[src/rtl/lc3_fetch_pkg.sv]
// Shared types and constants for the LC-3 fetch stage.
package lc3_fetch_pkg;

    localparam int unsigned      ADDR_W           = 16;
    localparam logic [ADDR_W-1:0] DEFAULT_RESET_PC = 16'h3000;

    typedef enum logic {FS_RUN, FS_BUBBLE} fetch_state_t;

endpackage

[src/rtl/lc3_fetch_sat_cnt.sv]
// 16-bit saturating event counter with asynchronous active-low reset.
module lc3_fetch_sat_cnt
    import lc3_fetch_pkg::*;
(
    input  logic              clock,
    input  logic              reset,
    input  logic              inc,
    output logic [ADDR_W-1:0] count
);

    // Count increment requests, holding at all-ones once reached.
    always_ff @(posedge clock or negedge reset) begin
        if (!reset) begin
            count <= '0;
        end else if (inc && (count != '1)) begin
            count <= count + 16'd1;
        end
    end

endmodule

[src/rtl/lc3_fetch_unit.sv]
// LC-3 fetch stage: program counter, instruction-memory read strobe and
// post-redirect bubble insertion.
// Optional feature macro: FETCH_REDIRECT_CNT_EN adds the redirect_cnt port
// and a saturating count of accepted redirects.
module lc3_fetch_unit
    import lc3_fetch_pkg::*;
#(
    parameter logic [ADDR_W-1:0] RESET_PC         = DEFAULT_RESET_PC,
    parameter int unsigned       REDIRECT_BUBBLES = 1
)(
    input  logic              clock,
    input  logic              reset,
    input  logic              br_taken,
    input  logic [ADDR_W-1:0] taddr,
    input  logic              enable_fetch,
    input  logic              enable_updatePC,
    output logic [ADDR_W-1:0] pc,
    output logic [ADDR_W-1:0] npc,
    output logic              instrmem_rd,
`ifdef FETCH_REDIRECT_CNT_EN
    output logic [ADDR_W-1:0] redirect_cnt,
`endif
    output logic              fetch_valid
);

    // Reload value only meaningful when bubbles are configured.
    localparam bit         HAS_BUBBLE = (REDIRECT_BUBBLES != 0);
    localparam logic [1:0] BUB_RELOAD = HAS_BUBBLE ? 2'(REDIRECT_BUBBLES - 1) : 2'd0;

    fetch_state_t state;
    logic [1:0]   bub_cnt;
    logic         redirect;

    assign redirect = enable_updatePC && br_taken;

    // Next-PC and read strobe are purely combinational.
    always_comb begin
        npc         = pc + 16'd1;
        instrmem_rd = (state == FS_RUN) && enable_fetch;
    end

    // PC, bubble FSM and read-valid pipeline register.
    always_ff @(posedge clock or negedge reset) begin
        if (!reset) begin
            pc          <= RESET_PC;
            state       <= FS_RUN;
            bub_cnt     <= '0;
            fetch_valid <= 1'b0;
        end else begin
            fetch_valid <= instrmem_rd;
            case (state)
                FS_RUN: begin
                    if (enable_updatePC) begin
                        if (br_taken) begin
                            pc <= taddr;
                            if (HAS_BUBBLE) begin
                                state   <= FS_BUBBLE;
                                bub_cnt <= BUB_RELOAD;
                            end
                        end else begin
                            pc <= pc + 16'd1;
                        end
                    end
                end
                FS_BUBBLE: begin
                    // A taken redirect restarts the bubble; sequential updates are dropped.
                    if (redirect) begin
                        pc      <= taddr;
                        bub_cnt <= BUB_RELOAD;
                    end else if (bub_cnt == 2'd0) begin
                        state <= FS_RUN;
                    end else begin
                        bub_cnt <= bub_cnt - 2'd1;
                    end
                end
                default: begin
                    state <= FS_RUN;
                end
            endcase
        end
    end

`ifdef FETCH_REDIRECT_CNT_EN
    lc3_fetch_sat_cnt u_redirect_cnt (
        .clock (clock),
        .reset (reset),
        .inc   (redirect),
        .count (redirect_cnt)
    );
`endif

endmodule

[config.mk]
export PLATFORM = asap7
export DESIGN_NAME = lc3_fetch_unit
export DESIGN_NICKNAME = d
export VERILOG_FILES = /design/src/rtl/lc3_fetch_pkg.sv /design/src/rtl/lc3_fetch_sat_cnt.sv /design/src/rtl/lc3_fetch_unit.sv
export SDC_FILE = /design/constraint.sdc
export NUM_CORES = 1
export LEC_CHECK = 0
export BUFFER_PORTS_ARGS = -buffer_cell BUFx2_ASAP7_75t_R
export CORE_ASPECT_RATIO = 0.8
export CORE_MARGIN = 0.5
export CORE_UTILIZATION = 35
export CORNER = TC
export CTS_BUF_LIST = BUFx16f_ASAP7_75t_R
export CTS_CLUSTER_SIZE = 28
export DETAILED_ROUTE_END_ITERATION = 12
export PLACE_DENSITY_LB_ADDON = 0.1
export SETUP_SLACK_MARGIN = 30.0
export SLEW_MARGIN = 20
export SYNTH_ARGS = -nofsm -noshare
export SYNTH_HDL_FRONTEND = slang
export SYNTH_SLANG_ARGS = --single-unit
[constraint.sdc]
# times in ps, capacitances in fF
create_clock -name clock -period 400 [get_ports clock]
set_input_delay 20 -clock clock [delete_from_list [all_inputs] [get_ports clock]]
set_output_delay 20 -clock clock [all_outputs]
set_load 0.5 [all_outputs]
[asap7_excerpts/config.mk]
# Some lines of asap7/config.mk
# A value set with ?= is a default, which the design's own settings replace.
export DONT_USE_CELLS          = *x1p*_ASAP7* *xp*_ASAP7*
export DONT_USE_CELLS          += SDF* ICG*
export PLACE_DENSITY ?= 0.60
export MIN_ROUTING_LAYER       ?= M2
export MIN_CLK_ROUTING_LAYER   ?= M4
export MAX_ROUTING_LAYER       ?= M7
[asap7_excerpts/tech.lef]
# Some lines of asap7/lef/asap7_tech_1x_201209.lef
LAYER M2
  TYPE ROUTING ;
  DIRECTION HORIZONTAL ;
  WIDTH 0.018 ;
  PITCH 0.045 0.036 ;
END M2
LAYER M3
  TYPE ROUTING ;
  DIRECTION VERTICAL ;
  PITCH 0.036 ;
  WIDTH 0.018 ;
END M3
LAYER M4
  TYPE ROUTING ;
  DIRECTION HORIZONTAL ;
  PITCH 0.048 ;
  WIDTH 0.024 ;
END M4
LAYER M5
  TYPE ROUTING ;
  DIRECTION VERTICAL ;
  PITCH 0.048 ;
  WIDTH 0.024 ;
END M5
LAYER M6
  TYPE ROUTING ;
  DIRECTION HORIZONTAL ;
  PITCH 0.064 ;
  WIDTH 0.032 ;
END M6
LAYER M7
  TYPE ROUTING ;
  DIRECTION VERTICAL ;
  PITCH 0.064 ;
  WIDTH 0.032 ;
  TYPE ROUTING ;
  DIRECTION VERTICAL ;
END M7
# Some lines of asap7/lef/asap7sc7p5t_28_R_1x_220121a.lef
SITE asap7sc7p5t
  CLASS CORE ;
  SIZE 0.054 BY 0.270 ;
END asap7sc7p5t
[asap7_excerpts/setRC.tcl]
# Some lines of asap7/setRC.tcl
# kohm/um and fF/um, for estimates until the routed wires are extracted.
set_layer_rc -layer M2 -resistance 4.62311E-02 -capacitance 1.84542E-01
set_layer_rc -layer M3 -resistance 3.63251E-02 -capacitance 1.53955E-01
set_layer_rc -layer M4 -resistance 2.03083E-02 -capacitance 1.89434E-01
set_layer_rc -layer M5 -resistance 1.93005E-02 -capacitance 1.71593E-01
set_layer_rc -layer M6 -resistance 1.18619E-02 -capacitance 1.76146E-01
set_layer_rc -layer M7 -resistance 1.25311E-02 -capacitance 1.47030E-01
set_wire_rc -signal -resistance 3.23151E-02 -capacitance 1.73323E-01
set_wire_rc -clock -resistance 5.13971E-02 -capacitance 1.44549E-01
[asap7_excerpts/cells.lib]
/* Excerpt of the cell library that the flow read, with its values unchanged. It holds, for a
   selection of cell families, the type with the most total area after synthesis. It also covers
   part of the worst setup path after layout. Delay tables are given for some arcs of that path. Of
   an arc's conditions, only those that set its delay on the path are kept. Units and nominal
   conditions, the same in each file, are given once. Everything else is left out. */
/* asap7/lib/NLDM/asap7sc7p5t_INVBUF_RVT_TT_nldm_220122.lib.gz */
library (asap7sc7p5t_INVBUF_RVT_TT_nldm_211120) {
  delay_model : table_lookup;
  capacitive_load_unit (1,ff);
  leakage_power_unit : "1pW";
  time_unit : "1ps";
  voltage_unit : "1V";
  input_threshold_pct_fall : 50;
  input_threshold_pct_rise : 50;
  nom_temperature : 25;
  nom_voltage : 0.7;
  output_threshold_pct_fall : 50;
  output_threshold_pct_rise : 50;
  slew_lower_threshold_pct_fall : 10;
  slew_lower_threshold_pct_rise : 10;
  slew_upper_threshold_pct_fall : 90;
  slew_upper_threshold_pct_rise : 90;
  operating_conditions (PVT_0P7V_25C) {
    process : 1;
    temperature : 25;
    voltage : 0.7;
  }
  lu_table_template (delay_template_7x7_x1) {
    variable_1 : input_net_transition;
    variable_2 : total_output_net_capacitance;
  }
  cell (BUFx2_ASAP7_75t_R) {
    area : 0.0729;
    pin (Y) {
      direction : output;
      function : "A";
      max_capacitance : 92.16;
      timing () {
        related_pin : "A";
        timing_sense : positive_unate;
        timing_type : combinational;
        cell_fall (delay_template_7x7_x1) {
          index_1 ("5, 10, 20, 40, 80, 160, 320");
          index_2 ("1.44, 2.88, 5.76, 11.52, 23.04, 46.08, 92.16");
          values ( \
            "18.469, 21.5177, 26.7805, 36.4587, 55.2937, 92.8053, 167.651", \
            "20.1543, 23.2247, 28.4881, 38.1668, 57.0363, 94.5265, 169.396", \
            "23.8343, 26.8191, 32.0155, 41.7962, 60.6564, 98.2173, 173.081", \
            "30.2713, 33.4216, 38.7057, 48.4234, 67.1997, 104.667, 179.54", \
            "39.1506, 42.5447, 48.1008, 57.9234, 76.8625, 114.324, 189.127", \
            "51.4428, 55.2048, 61.1634, 71.2342, 90.1515, 127.804, 202.553", \
            "67.8243, 72.1925, 78.8022, 89.4095, 108.375, 145.638, 220.33" \
          );
        }
      }
    }
    pin (A) {
      direction : input;
      capacitance : 0.534279;
    }
  }
  cell (INVx1_ASAP7_75t_R) {
    area : 0.04374;
    leakage_power () {
      value : 51.1588;
    }
    pin (Y) {
      direction : output;
      function : "!A";
      max_capacitance : 46.08;
    }
    pin (A) {
      direction : input;
      capacitance : 0.619928;
    }
  }
}
/* asap7/lib/NLDM/asap7sc7p5t_SEQ_RVT_TT_nldm_220123.lib */
library (asap7sc7p5t_SEQ_RVT_TT_nldm_220123) {
  cell (DFFASRHQNx1_ASAP7_75t_R) {
    area : 0.37908;
    leakage_power () {
      value : 288.555;
    }
    pin (QN) {
      direction : output;
      function : "IQN";
      max_capacitance : 46.08;
    }
    pin (CLK) {
      direction : input;
      capacitance : 0.462899;
    }
    pin (D) {
      direction : input;
      capacitance : 0.561679;
    }
    pin (RESETN) {
      direction : input;
      capacitance : 0.73979;
    }
    pin (SETN) {
      direction : input;
      capacitance : 1.07945;
    }
    ff (IQN,IQNN) {
      clear : "!SETN";
      clocked_on : "CLK";
      next_state : "!D";
      preset : "!RESETN";
    }
  }
}
/* asap7/lib/NLDM/asap7sc7p5t_SIMPLE_RVT_TT_nldm_211120.lib.gz */
library (asap7sc7p5t_SIMPLE_RVT_TT_nldm_211120) {
  lu_table_template (delay_template_7x7_x1) {
    variable_1 : input_net_transition;
    variable_2 : total_output_net_capacitance;
  }
  cell (OR3x2_ASAP7_75t_R) {
    area : 0.10206;
    pin (Y) {
      direction : output;
      function : "(A) + (B) + (C)";
      max_capacitance : 92.16;
      timing () {
        related_pin : "C";
        timing_sense : positive_unate;
        timing_type : combinational;
        cell_fall (delay_template_7x7_x1) {
          index_1 ("5, 10, 20, 40, 80, 160, 320");
          index_2 ("1.44, 2.88, 5.76, 11.52, 23.04, 46.08, 92.16");
          values ( \
            "35.0402, 39.1877, 45.799, 56.8547, 76.6244, 114.465, 189.48", \
            "36.1763, 40.3225, 46.9183, 57.9874, 77.7488, 115.599, 190.615", \
            "38.1917, 42.3487, 48.9779, 60.0371, 79.8043, 117.647, 192.675", \
            "42.0813, 46.2295, 52.843, 63.8436, 83.6166, 121.312, 196.322", \
            "48.1552, 52.4161, 59.243, 70.4861, 90.3417, 128.208, 203.253", \
            "57.3211, 61.8759, 69.0057, 80.5717, 100.905, 138.785, 213.782", \
            "71.7453, 76.6106, 84.2146, 96.2526, 116.785, 155.01, 230.372" \
          );
        }
      }
    }
    pin (A) {
      direction : input;
      capacitance : 0.59146;
    }
    pin (B) {
      direction : input;
      capacitance : 0.551112;
    }
    pin (C) {
      direction : input;
      capacitance : 0.58047;
    }
  }
  cell (XNOR2x2_ASAP7_75t_R) {
    area : 0.16038;
    leakage_power () {
      value : 236.537;
    }
    pin (Y) {
      direction : output;
      function : "(A * B) + (!A * !B)";
      max_capacitance : 92.16;
      timing () {
        related_pin : "B";
        timing_sense : negative_unate;
        timing_type : combinational;
        when : "!A";
        cell_fall (delay_template_7x7_x1) {
          index_1 ("5, 10, 20, 40, 80, 160, 320");
          index_2 ("1.44, 2.88, 5.76, 11.52, 23.04, 46.08, 92.16");
          values ( \
            "34.1295, 37.7838, 43.7251, 54.0229, 73.1925, 110.789, 185.707", \
            "35.6131, 39.2336, 45.1802, 55.4651, 74.6497, 112.252, 187.178", \
            "38.2382, 41.883, 47.8217, 58.1077, 77.2829, 114.908, 189.825", \
            "42.1618, 45.8018, 51.7357, 62.0223, 81.1895, 118.785, 193.701", \
            "47.7911, 51.4048, 57.3205, 67.564, 86.7248, 124.338, 199.27", \
            "55.7011, 59.3283, 65.2642, 75.5284, 94.6766, 132.29, 207.137", \
            "66.5066, 70.1011, 76.0546, 86.3914, 105.582, 143.169, 218.006" \
          );
        }
      }
    }
    pin (A) {
      direction : input;
      capacitance : 0.972655;
    }
    pin (B) {
      direction : input;
      capacitance : 0.940348;
    }
  }
}
# Use of the excerpt's cells after synthesis
# cell_type n total_area_um2
set synth_cells_by_type {}
lappend synth_cells_by_type {DFFASRHQNx1 20 7.582}
lappend synth_cells_by_type {XNOR2x2 8 1.283}
lappend synth_cells_by_type {INVx1 25 1.094}
lappend synth_cells_by_type {BUFx2 8 0.583}
lappend synth_cells_by_type {{other types (30)} 107 11.737}
lappend synth_cells_by_type {{all cells} 168 22.278}

# Cell delays on the worst setup path of the routed design
# Extracted parasitics: loads include the wires, and delays are computed at the effective capacitance, not at the whole load.
dict set report layout_launch {
  path_type {reg-to-output}
  launch_clock_arrival_ps 36.0
}
# cell_type pins edges wire_delay_in_ps input_slew_ps fanout load_fF arc_delay_ps
set layout_path_arcs {}
lappend layout_path_arcs {DFFASRHQNx1 CLK->QN rise->fall 0.0 10.4 7 5.69 81.8}
lappend layout_path_arcs {OR5x1 C->Y fall->fall 0.7 57.6 4 3.64 67.7}
lappend layout_path_arcs {OR3x2 C->Y fall->fall 0.6 38.5 12 10.36 59.9}
lappend layout_path_arcs {NOR2x1 A->Y fall->rise 2.6 49.7 2 2.00 24.7}
lappend layout_path_arcs {XNOR2x2 B->Y rise->fall 0.1 29.5 1 0.66 38.1}
lappend layout_path_arcs {BUFx2 A->Y fall->fall 0.1 9.6 1 0.70 18.4}
dict set report layout_capture {
  arrival_time_ps 330.7
  required_ps 380.0
  slack_ps 49.3
}

==> impl_metrics.yaml <==
floorplan:
  die_w_microns: 9.92
  rows: 26
  dieHeight_microns: 8.14
  io_pins: 55
  dieArea_sq_um: 80.7
  initial_core_util_pct: 35.8
  fp.coreArea_sq_um: 62.2
critical_path:
  worst-setup-path-type: "register to primary output"
  cp_max_fo: 12
  end_kind: "primary output"
  rr_startpoint: "pc[3]"
  worst_setup_path_start_kind: "register"
  r2r_cells: 4
  required_ps: 380
  cp.arrival_ps: 331
  timing.rr.end: "pc[13]"
  reg2reg_setup_slack_ps: 94
timing:
  maxSlewViolCount: 0
  worst_pin_slew_ps: 112
  relSlewSlack_pct: 65.1
  tns_ps: 0
  hold_viol: 0
  clock-skew-final_ps: 1.92
  period_needed_ps: 351
  fin_crit_sh_pct: 87.7
  finalSetupViolations: 0
  setup_ws_ps: 49.3
  clock.fmax_ghz: 2.85
  rsz0062_at_grt: "false"
synthesis:
  ys_types: 34
  async_flop_share_pct: 100
  yosysSeqAreaShare_pct: 34.0
  yosysTopAreaCell: "DFFASRHQNx1"
  synth_fa_ha_area_share_pct: 0
  synth_area_sq_um: 22.3
  synth_simple_gate_area_share_pct: 19.4
  synth_xor_area_share_pct: 6.48
  synthTopCellsByArea: "DFFASRHQNx1 (34%), XNOR2x2 (5.8%), INVx1 (4.9%), OA21x2 (4.1%), OAI21x1 (3.7%)"
  ys_seq_elements: 20
  synth_compound_area_share_pct: 30.2
  synth_area_per_cell_sq_um: 0.133
  synth_comb_area_leader: "compound AO/OA/AOI/OAI gates"
  yosysTopAreaCellShare_pct: 34.0
  synth_flop_cell: "DFFASRHQNx1"
  postSynthCellCount: 168
  synth_warnings: 1
clock_tree:
  htree_num_levels: 1
  clock_latency_ps: 37
  path_clk_slew_ps: 12
  clock_sinks: 20
  cts_buffer_depth: 2
  cts_made_buffers: 3
  ctsRootBufferMaster: "BUFx16f"
  postCtsSetupRepairBufs: 0
  cts_tree: "done"
layout:
  instances_no_fill: 289
  syn2layout_area_growth_pct: 29.6
  final_net_count: 259
  stdcell_area_sq_um: 28.9
  drive_above_1_share_pct: 43.0
  diodes: 0
drt:
  via_per_inst: 6.76
  drc: 0
  vias: 1955
  routedWlPerCell_microns: 1.90
  wirelength_microns: 550
  dr.first_iter.drc_count: 51
  first_pass_iters: 2
  final_antenna_net_count: 0
power:
  pwr_density_cell_mw_per_mm2: 7860
  ir_worst_vdd_uv: 2550
  fin_total_pwr_mw: 0.227
  power.leakage_nw: 19.1
global_route:
  globalRoute.totalOverflow: 0
  grt_start_max_net_pins: 21
  grt_pass1_vias: 1819
  track_usage_pct: 8.50
  grt_pass1_wl_microns: 857
min_path:
  hold_start: "enable_fetch"
  hold_path_end: "fetch_valid"
  hp-class: "primary input to register"
  hold_depth: 2
placement:
  numPortBuffers: 54
  gp_routability_congestion: 0.520
  placed_cell_area_sq_um: 27.8
  placedCellCount: 284
  dp_slack_ps: 75.8
  dp_hpwl_microns: 406
run:
  maxCapViolations: 0
status:
  outcome: "complete, no violations"
flip-flops by register name, indices dropped and copies added, names as in the netlist:
signal       flops
fetch_valid      1
bub_cnt          2
pc              16
state            1
cell type report:
class	instances	area (sq um)
Sequential cell	20	7.58
Fill cell	363	33.3
Tap cell	52	1.52
Multi-Input combinational cell	110	12.5
Clock inverter	1	0.0583
Timing Repair Buffer	58	4.27
Clock buffer	3	0.962
Inverter	25	1.09
Tie cell	20	0.875
synth_stat cells (2+ instances only):
library cell	number
OR4x1	6
BUFx6f	2
AOI22x1	4
AND3x1	5
OA31x2	2
OAI21x1	7
OR5x1	4
NAND2x1	5
NOR2x1	6
BUFx3	2
OA211x2	5
XNOR2x2	8
OR2x2	3
BUFx2	8
AOI21x1	3
INVx1	25
OR3x1	7
AND2x2	7
OA21x2	9
DFFASRHQNx1	20
AO32x1	6
AO221x1	2
AO22x1	3
AO21x1	9
cell usage in the layout, fill, tap and decap left out, types with 2 or more instances in the layout:
cell type | netlist | layout
OR4x1 | 6 | 6
OR2x2 | 3 | 3
AND3x1 | 5 | 5
NOR2x1 | 6 | 6
INVx1 | 25 | 25
TIEHIx1 | 1 | 20
OA21x2 | 9 | 9
AOI22x1 | 4 | 4
OAI21x1 | 7 | 7
AOI21x1 | 3 | 3
AND2x2 | 7 | 7
AO221x1 | 2 | 2
XNOR2x2 | 8 | 8
OA211x2 | 5 | 5
AO21x1 | 9 | 9
OA31x2 | 2 | 2
BUFx2 | 8 | 55
AO32x1 | 6 | 6
OR3x1 | 7 | 6
OR5x1 | 4 | 4
NAND2x1 | 5 | 5
BUFx16f | 0 | 3
BUFx3 | 2 | 3
DFFASRHQNx1 | 20 | 20
AO22x1 | 3 | 3
worst max-delay path by stage:
stage,cells past startpoint,end,start,slack [ps]
global placement,5,npc[15],pc[3],78
global route,5,npc[15],pc[3],40
detailed placement,5,npc[15],pc[3],76
finish,5,npc[15],pc[3],49
floorplan,6,npc[15],pc[2],120
CTS,5,npc[15],pc[3],35
cell families after synthesis:
kind of cell           count (synthesis)
flip-flops                            20
buffers and inverters                 37
AO/OA/AOI/OAI                         55
XOR/XNOR                               9
other                                  1
AND/OR/NAND/NOR                       46
what timing repair did:
| action | in CTS | in global routing |
|---|---|---|
| gates resized for setup | 0 | 1 |
| endpoints found under the setup margin | 0 | 2 |
| hold buffers | 1 | 0 |
| endpoints found under the hold margin | 8 | 0 |
stage by stage:
step                utilization [%]  hold WS (ps)
finish                         46.5          2.90
global route                   46.5          2.18
CTS                            46.4          2.98
detailed placement             44.7          38.0
global placement               44.7          36.9
floorplan                         -         -6.67
critical path, stage by stage (launching register included):
cell	delay (ps)
DFFASRHQNx1	82
OR5x1	68
OR3x2	60
NOR2x1	25
XNOR2x2	38
BUFx2	18
power by group:
| group | switching, mW | total, mW | internal [mW] | leakage (nW) |
|---|---|---|---|---|
| Combinational | 0.0351 | 0.0798 | 0.0447 | 14.1 |
| Clock | 0.0249 | 0.0775 | 0.0526 | 1.59 |
| Sequential | 0.0115 | 0.0699 | 0.0583 | 3.50 |
| Total | 0.0714 | 0.227 | 0.156 | 19.1 |
metal layers:
metal / vias to the layer above / part of all wire (%) / wire length, microns / global-route usage, %
M4: 39 / 6.4 / 35 / 2.43
M6: 0 / 0 / 0 / 0
M7: - / 0 / 0 / 0
M1: 715 / - / - / -
M5: 0 / 4.0 / 22 / 2.49
M2: 1085 / 41 / 225 / 20.1
M3: 116 / 48 / 266 / 16.3
Power figures use the tool's default switching activity.
